**src/rtl/vjtag_bus_arbiter_pkg.sv**
```systemverilog
// Shared types and constants for the VJTAG register-bus arbiter.
// Holds the FSM state type, default bus widths and the timer width helper.
package vjtag_bus_arbiter_pkg;

  typedef enum logic [1:0] {
    StIdle = 2'd0,
    StBusy = 2'd1,
    StResp = 2'd2
  } state_e;

  localparam int unsigned DefAw      = 16;
  localparam int unsigned DefDw      = 32;
  localparam int unsigned DefTimeout = 64;
  localparam logic [7:0]  ErrCntMax  = 8'hFF;

  // Bits needed for a counter that runs 0 .. timeout-1.
  function automatic int unsigned timer_width(input int unsigned timeout);
    return (timeout > 1) ? $clog2(timeout) : 1;
  endfunction

endpackage

```
**src/rtl/vjtag_bus_arbiter_rr_pick.sv**
```systemverilog
// Combinational round-robin picker: first requester at or after ptr_i, wrapping.
// Outputs a one-hot grant, its index and whether any request is present.
module vjtag_bus_arbiter_rr_pick #(
  parameter int unsigned NM = 2,
  localparam int unsigned IW = (NM > 1) ? $clog2(NM) : 1
) (
  input  logic [NM-1:0] req_i,
  input  logic [IW-1:0] ptr_i,
  output logic [NM-1:0] gnt_o,
  output logic [IW-1:0] idx_o,
  output logic          any_o
);

  localparam logic [IW:0] NmW = (IW + 1)'(NM);

  logic [2*NM-1:0] dbl;
  logic [NM-1:0]   rot;
  logic [IW-1:0]   off;
  logic [IW:0]     sum;

  always_comb begin
    // rot[k] is the request of master (ptr + k) mod NM.
    dbl = {req_i, req_i} >> ptr_i;
    rot = dbl[NM-1:0];
    off = '0;
    for (int i = NM - 1; i >= 0; i--) begin
      if (rot[i]) begin
        off = IW'(i);
      end
    end
    sum = {1'b0, ptr_i} + {1'b0, off};
    if (sum >= NmW) begin
      sum = sum - NmW;
    end
    idx_o = sum[IW-1:0];
    any_o = |req_i;
    gnt_o = any_o ? (NM'(1) << idx_o) : '0;
  end

endmodule

```
**src/rtl/vjtag_bus_arbiter.sv**
```systemverilog
// Shares one register-bus slave between NM masters with round-robin grant,
// one outstanding transaction and a slave-ack timeout that returns an error.
module vjtag_bus_arbiter
  import vjtag_bus_arbiter_pkg::*;
#(
  parameter int unsigned NM      = 2,
  parameter int unsigned AW      = DefAw,
  parameter int unsigned DW      = DefDw,
  parameter int unsigned TIMEOUT = DefTimeout
) (
  input  logic              clk_i,
  input  logic              rst_i,
  input  logic [NM-1:0]     m_req_i,
  input  logic [NM-1:0]     m_write_i,
  input  logic [NM*AW-1:0]  m_addr_i,
  input  logic [NM*DW-1:0]  m_wdata_i,
  output logic [NM-1:0]     m_ack_o,
  output logic              m_err_o,
  output logic [DW-1:0]     m_rdata_o,
  output logic              s_req_o,
  output logic              s_write_o,
  output logic [AW-1:0]     s_addr_o,
  output logic [DW-1:0]     s_wdata_o,
  input  logic              s_ack_i,
  input  logic [DW-1:0]     s_rdata_i,
  output logic              busy_o,
  output logic [7:0]        err_cnt_o
);

  localparam int unsigned IW = (NM > 1) ? $clog2(NM) : 1;
  localparam int unsigned TW = timer_width(TIMEOUT);
  localparam logic [TW-1:0] TimerLast = TW'(TIMEOUT - 1);

  state_e state_q, state_d;

  logic [NM-1:0] gnt_q, gnt_d;
  logic [IW-1:0] gidx_q, gidx_d;
  logic [IW-1:0] ptr_q, ptr_d;
  logic          write_q, write_d;
  logic [AW-1:0] addr_q, addr_d;
  logic [DW-1:0] wdata_q, wdata_d;
  logic [DW-1:0] rdata_q, rdata_d;
  logic          err_q, err_d;
  logic [TW-1:0] timer_q, timer_d;
  logic [7:0]    err_cnt_q, err_cnt_d;

  logic [NM-1:0] pick_gnt;
  logic [IW-1:0] pick_idx;
  logic          pick_any;
  logic          timeout;

  vjtag_bus_arbiter_rr_pick #(
    .NM (NM)
  ) u_rr_pick (
    .req_i (m_req_i),
    .ptr_i (ptr_q),
    .gnt_o (pick_gnt),
    .idx_o (pick_idx),
    .any_o (pick_any)
  );

  // An ack on the last allowed cycle still wins over the timeout.
  assign timeout = (state_q == StBusy) && (timer_q == TimerLast) && !s_ack_i;

  always_ff @(posedge clk_i) begin
    if (rst_i) begin
      state_q <= StIdle;
    end else begin
      state_q <= state_d;
    end
  end

  always_comb begin
    state_d = state_q;
    unique case (state_q)
      StIdle:  if (pick_any) state_d = StBusy;
      StBusy:  if (s_ack_i || timeout) state_d = StResp;
      StResp:  state_d = StIdle;
      default: state_d = StIdle;
    endcase
  end

  always_comb begin
    m_ack_o = '0;
    s_req_o = 1'b0;
    busy_o  = 1'b1;
    unique case (state_q)
      StIdle:  busy_o  = 1'b0;
      StBusy:  s_req_o = 1'b1;
      StResp:  m_ack_o = gnt_q;
      default: busy_o  = 1'b0;
    endcase
  end

  always_comb begin
    gnt_d     = gnt_q;
    gidx_d    = gidx_q;
    ptr_d     = ptr_q;
    write_d   = write_q;
    addr_d    = addr_q;
    wdata_d   = wdata_q;
    rdata_d   = rdata_q;
    err_d     = err_q;
    timer_d   = timer_q;
    err_cnt_d = err_cnt_q;
    unique case (state_q)
      StIdle: begin
        if (pick_any) begin
          gnt_d   = pick_gnt;
          gidx_d  = pick_idx;
          write_d = m_write_i[pick_idx];
          addr_d  = m_addr_i[pick_idx*AW +: AW];
          wdata_d = m_wdata_i[pick_idx*DW +: DW];
        end
      end
      StBusy: begin
        timer_d = timer_q + 1'b1;
        if (s_ack_i) begin
          rdata_d = write_q ? '0 : s_rdata_i;
          err_d   = 1'b0;
        end else if (timeout) begin
          rdata_d = '0;
          err_d   = 1'b1;
          if (err_cnt_q != ErrCntMax) begin
            err_cnt_d = err_cnt_q + 8'd1;
          end
        end
      end
      StResp: begin
        timer_d = '0;
        ptr_d   = (gidx_q == IW'(NM - 1)) ? '0 : gidx_q + 1'b1;
      end
      default: ;
    endcase
  end

  always_ff @(posedge clk_i) begin
    if (rst_i) begin
      gnt_q     <= '0;
      gidx_q    <= '0;
      ptr_q     <= '0;
      write_q   <= 1'b0;
      addr_q    <= '0;
      wdata_q   <= '0;
      rdata_q   <= '0;
      err_q     <= 1'b0;
      timer_q   <= '0;
      err_cnt_q <= '0;
    end else begin
      gnt_q     <= gnt_d;
      gidx_q    <= gidx_d;
      ptr_q     <= ptr_d;
      write_q   <= write_d;
      addr_q    <= addr_d;
      wdata_q   <= wdata_d;
      rdata_q   <= rdata_d;
      err_q     <= err_d;
      timer_q   <= timer_d;
      err_cnt_q <= err_cnt_d;
    end
  end

  assign s_write_o = write_q;
  assign s_addr_o  = addr_q;
  assign s_wdata_o = wdata_q;
  assign m_err_o   = err_q;
  assign m_rdata_o = rdata_q;
  assign err_cnt_o = err_cnt_q;

  ack_onehot_a: assert property (@(posedge clk_i) disable iff (rst_i) $onehot0(m_ack_o));
  sreq_busy_a:  assert property (@(posedge clk_i) disable iff (rst_i) s_req_o |-> busy_o);

endmodule

```
**config.mk**
```make
export PLATFORM = ihp-sg13g2
export DESIGN_NAME = vjtag_bus_arbiter
export DESIGN_NICKNAME = d
export VERILOG_FILES = /design/src/rtl/vjtag_bus_arbiter_pkg.sv /design/src/rtl/vjtag_bus_arbiter_rr_pick.sv /design/src/rtl/vjtag_bus_arbiter.sv
export SDC_FILE = /design/constraint.sdc
export NUM_CORES = 1
export LEC_CHECK = 0
export ABC_CLOCK_PERIOD_IN_PS = 1500
export BUFFER_PORTS_ARGS = -buffer_cell sg13g2_buf_2
export CAP_MARGIN = 20
export CORE_ASPECT_RATIO = 0.5
export CORE_MARGIN = 22
export CORE_UTILIZATION = 40
export CTS_CLUSTER_DIAMETER = 120
export DETAILED_ROUTE_END_ITERATION = 10
export PLACE_DENSITY = 0.69
export SLEW_MARGIN = 20
export SYNTH_ARGS = -nofsm -noshare
export SYNTH_HDL_FRONTEND = slang
export SYNTH_SLANG_ARGS = --single-unit
```
**constraint.sdc**
```tcl
create_clock -name clk_i -period 1.5 [get_ports clk_i]
set_input_delay 0.15 -clock clk_i [delete_from_list [all_inputs] [get_ports clk_i]]
set_output_delay 0.15 -clock clk_i [all_outputs]
set_load 0.005 [all_outputs]
```
==> summary.txt <==
Floorplan
  – Die width: 248 um
  – Die outline area: 36300 sq um
  – Top-Level Pins: 229
  – Number of tap cells inserted: 0
  – Floorplan die height: 146 um
  – Total core area: 20000 sq um
  – Starting density of the core: 0.416
  – Std cell rows: 26

Logic synthesis
  – Number of warnings reported in the yosys synthesis log: 1
  – Most area-hungry cell type in the Yosys netlist: dfrbpq_1
  – Cell variety after synth: 31
  – Largest family of logic cells by synthesized area: compound AO/OA/AOI/OAI gates
  – Post-synthesis share of cell area spent on xor and xnor gates: 0.00174
  – Gate count after technology mapping: 459
  – Share of Yosys cell area claimed by the top area cell type: 0.593
  – Post-Syn Area: 8340 sq um
  – Area share of and/or/nand/nor cells after synthesis: 0.160
  – Post-synthesis sequential area ratio: 0.593
  – Syn avg cell area: 18.2 sq um
  – Multiplexer fraction of the synthesized cell area: 0.00653
  – Compound-cell area share of the yosys netlist: 0.198
  – Most used flip-flop cell after synthesis: dfrbpq_1
  – Cells taking the most area after synthesis: dfrbpq_1 59%, a21oi_1 7.0%, a22oi_1 6.4%
  – Total of flip-flops plus latches after synthesis: 101

Setup path
  – CP startpoint kind: flip-flop
  – Worst Path Required: 1.35 ns
  – Crit-path max FO: 8
  – Slowest CP cell: dfrbpq_1
  – Arrival time worst endpoint: 1.14 ns
  – Kind of critical path: flip-flop to output port
  – Ordered list of cells on the worst path: buf_1 -> nor2b_1 -> and2_1 -> buf_2
  – Delay of the slowest cell on the worst path: 0.25 ns
  – Capturing element type of the critical path: output port
  – Crit-path leading delay family: simple AND/OR/NAND/NOR gates
  – CP bufs+invs: 2

Outcome
  – Violated checks: max-fanout violations
  – Outcome: complete, but fails checks

STA
  – Slew @ Worst Pin: 0.276 ns
  – Clk_skew: 0.00535 ns
  – Slew Limit Headroom: 0.890
  – Upper clock frequency limit: 775 MHz
  – Final setup violation count: 0
  – Unrepaired setup endpoints after global routing: false
  – Min cycle time layout: 1.29 ns
  – Hold violation total from the final report: 0
  – Final period util: 0.860
  – Total count of max-transition violations in the final report: 0
  – Setup Total Neg Slack: 0 ns
  – Fin worst setup slack: 0.210 ns
  – Pins over their fanout limit: 1

Power
  – Total Power: 6930 uW
  – Power per standard cell area: 572 nW/um^2
  – Leakage power figure: 0.570 uW
  – Peak supply drop: 10.3 mV

Run
  – Max-cap violations: 0

Global route
  – Top Usage Layer GRT: Metal2
  – Global route overflow: 0
  – Metal2 capacity usage during global routing: 0.222
  – Wire length of the first global-routing pass: 32.3 mm
  – GRT Resource Usage Total: 0.0785
  – Global-route Metal3 utilization: 0.106
  – Metal4 layer usage reported by global route: 0
  – Number of antenna violations at the first check in global routing: 0
  – Maximum number of pins on one net before global-route repair: 17
  – Vias in the first global route: 4573

Route
  – Routed Wire Length: 21.7 mm
  – Pre-antenna DRT Iters: 4
  – First DRT Iteration DRCs: 250
  – Post-route ant nets: 0
  – Detailed-route wire length per cell: 26.1 um
  – Via count: 4359
  – Total DRC errors in the routed layout: 0
  – Via/cell ratio: 5.23

Place
  – DP Worst Slack: 0.198 ns
  – Gp weighted congestion: 0.553
  – Number of I/O port buffers: 228
  – Detail Placement HPWL: 18.0 mm

Cells and area
  – Fraction of final layout cells with drive strength greater than 1: 0.312
  – # nets final: 960
  – Fill cells: 1090
  – Synth-to-layout area growth: 45.1%
  – Multi-input logic area: 3060 sq um
  – Number of antenna cells inserted: 0
  – Leading cell type in the layout, fill and taps excluded: buf_2
  – Reg area: 4950 sq um
  – Commonest non-fill, non-tap cells in the layout: 234 x buf_2, 101 x dfrbpq_1, 101 x tiehi
  – Post-route core utilization: 0.604

Clock network
  – Maximum count of clock buffers along a single path: 2
  – CTS Sinks: 101
  – Count of buffers added by post-CTS timing repair for setup: 0
  – Cell at the root of the clock tree: buf_8
  – Count of H-tree levels built during CTS: 4
  – Clock tree from TritonCTS: done
  – Clock-pin slew on the worst setup and hold paths: 0.03 ns
  – Clock latency on the worst-skew pair: 0.29 ns
  – Quantity of hold-fixing buffers added after cts: 0
  – Number of buffers created by CTS: 17
  – PostCTS Resize Cnt: 0

Hold path
  – Class of the tightest hold or removal check: input port to flip-flop
==> state kept, by name, summed over array words and instances, names as in the netlist <==
signal / flops
s_wdata_o: 32
err_cnt_o: 8
gnt_q: 2
timer_q: 6
ptr_q: 1
s_addr_o: 16
s_write_o: 1
m_rdata_o: 32
state_q: 2
m_err_o: 1
==> cell usage after synthesis, drive strengths merged (2+ instances only) <==
master,instances
nand4,4
nor4,4
and2,35
nand2,55
buf,36
a22oi,49
or3,3
nor2,17
nand3b,2
a21oi,65
mux2,3
inv,7
nor3,6
nand2b,13
and3,2
a21o,35
o21ai,9
dfrbpq,101
nand3,5
or4,2
nor2b,2
==> final timing paths <==
check | cells past startpoint | slack, ns | from | to
setup / recovery | 4 | 0.21 | state_q[1] | m_ack_o[1]
setup reg to reg | 6 | 0.21 | state_q[0] | s_addr_o[11]
hold / removal | 3 | 0.03 | m_addr_i[4] | s_addr_o[4]
hold reg to reg | 2 | 0.29 | m_err_o | m_err_o
==> metal layers <==
| layer | part of all wire | wire (um) |
|---|---|---|
| Metal4 | 0.024 | 518 |
| Metal5 | 0 | 0 |
| Metal2 | 0.61 | 13300 |
| Metal3 | 0.36 | 7910 |
==> kinds of logic (layout without fill, tap and decap cells) <==
| family | after synthesis | in the layout |
|---|---|---|
| other | 1 | 101 |
| multiplexers | 3 | 3 |
| buffers and inverters | 43 | 318 |
| AND/OR/NAND/NOR | 152 | 152 |
| XOR/XNOR | 1 | 1 |
| flip-flops | 101 | 101 |
| AO/OA/AOI/OAI | 158 | 158 |
==> per-stage QoR <==
stage	cells	hold WS, ns	area [sq um]
after floorplan	559	0.256	9070
after global placement	806	0.280	11300
after detailed placement	806	0.282	11300
after CTS	834	0.00527	12100
after global routing	834	0.00808	12100
final	834	0.0271	12100
==> final cells by class <==
| class | count | share of cell area |
|---|---|---|
| tie | 101 | 0.0606 |
| clock inverter | 11 | 0.00495 |
| timing repair buffer | 283 | 0.208 |
| clock buffer | 17 | 0.0619 |
| sequential | 101 | 0.409 |
| inverter | 7 | 0.00315 |
| multi-input combinational | 314 | 0.253 |
==> worst register-to-register path, delay by kind of cell (launching register included) <==
kind                   cells  stage delay (ns)
AND/OR/NAND/NOR            2             0.46
buffers and inverters      2             0.30
flip-flops                 1             0.23
AO/OA/AOI/OAI              2             0.18
==> power by group <==
part           total [uW]  switching, uW  internal [uW]
Clock                2430            809           1620
Sequential           3900           56.8           3850
Combinational         599            305            294
Power figures use the tool's default switching activity.
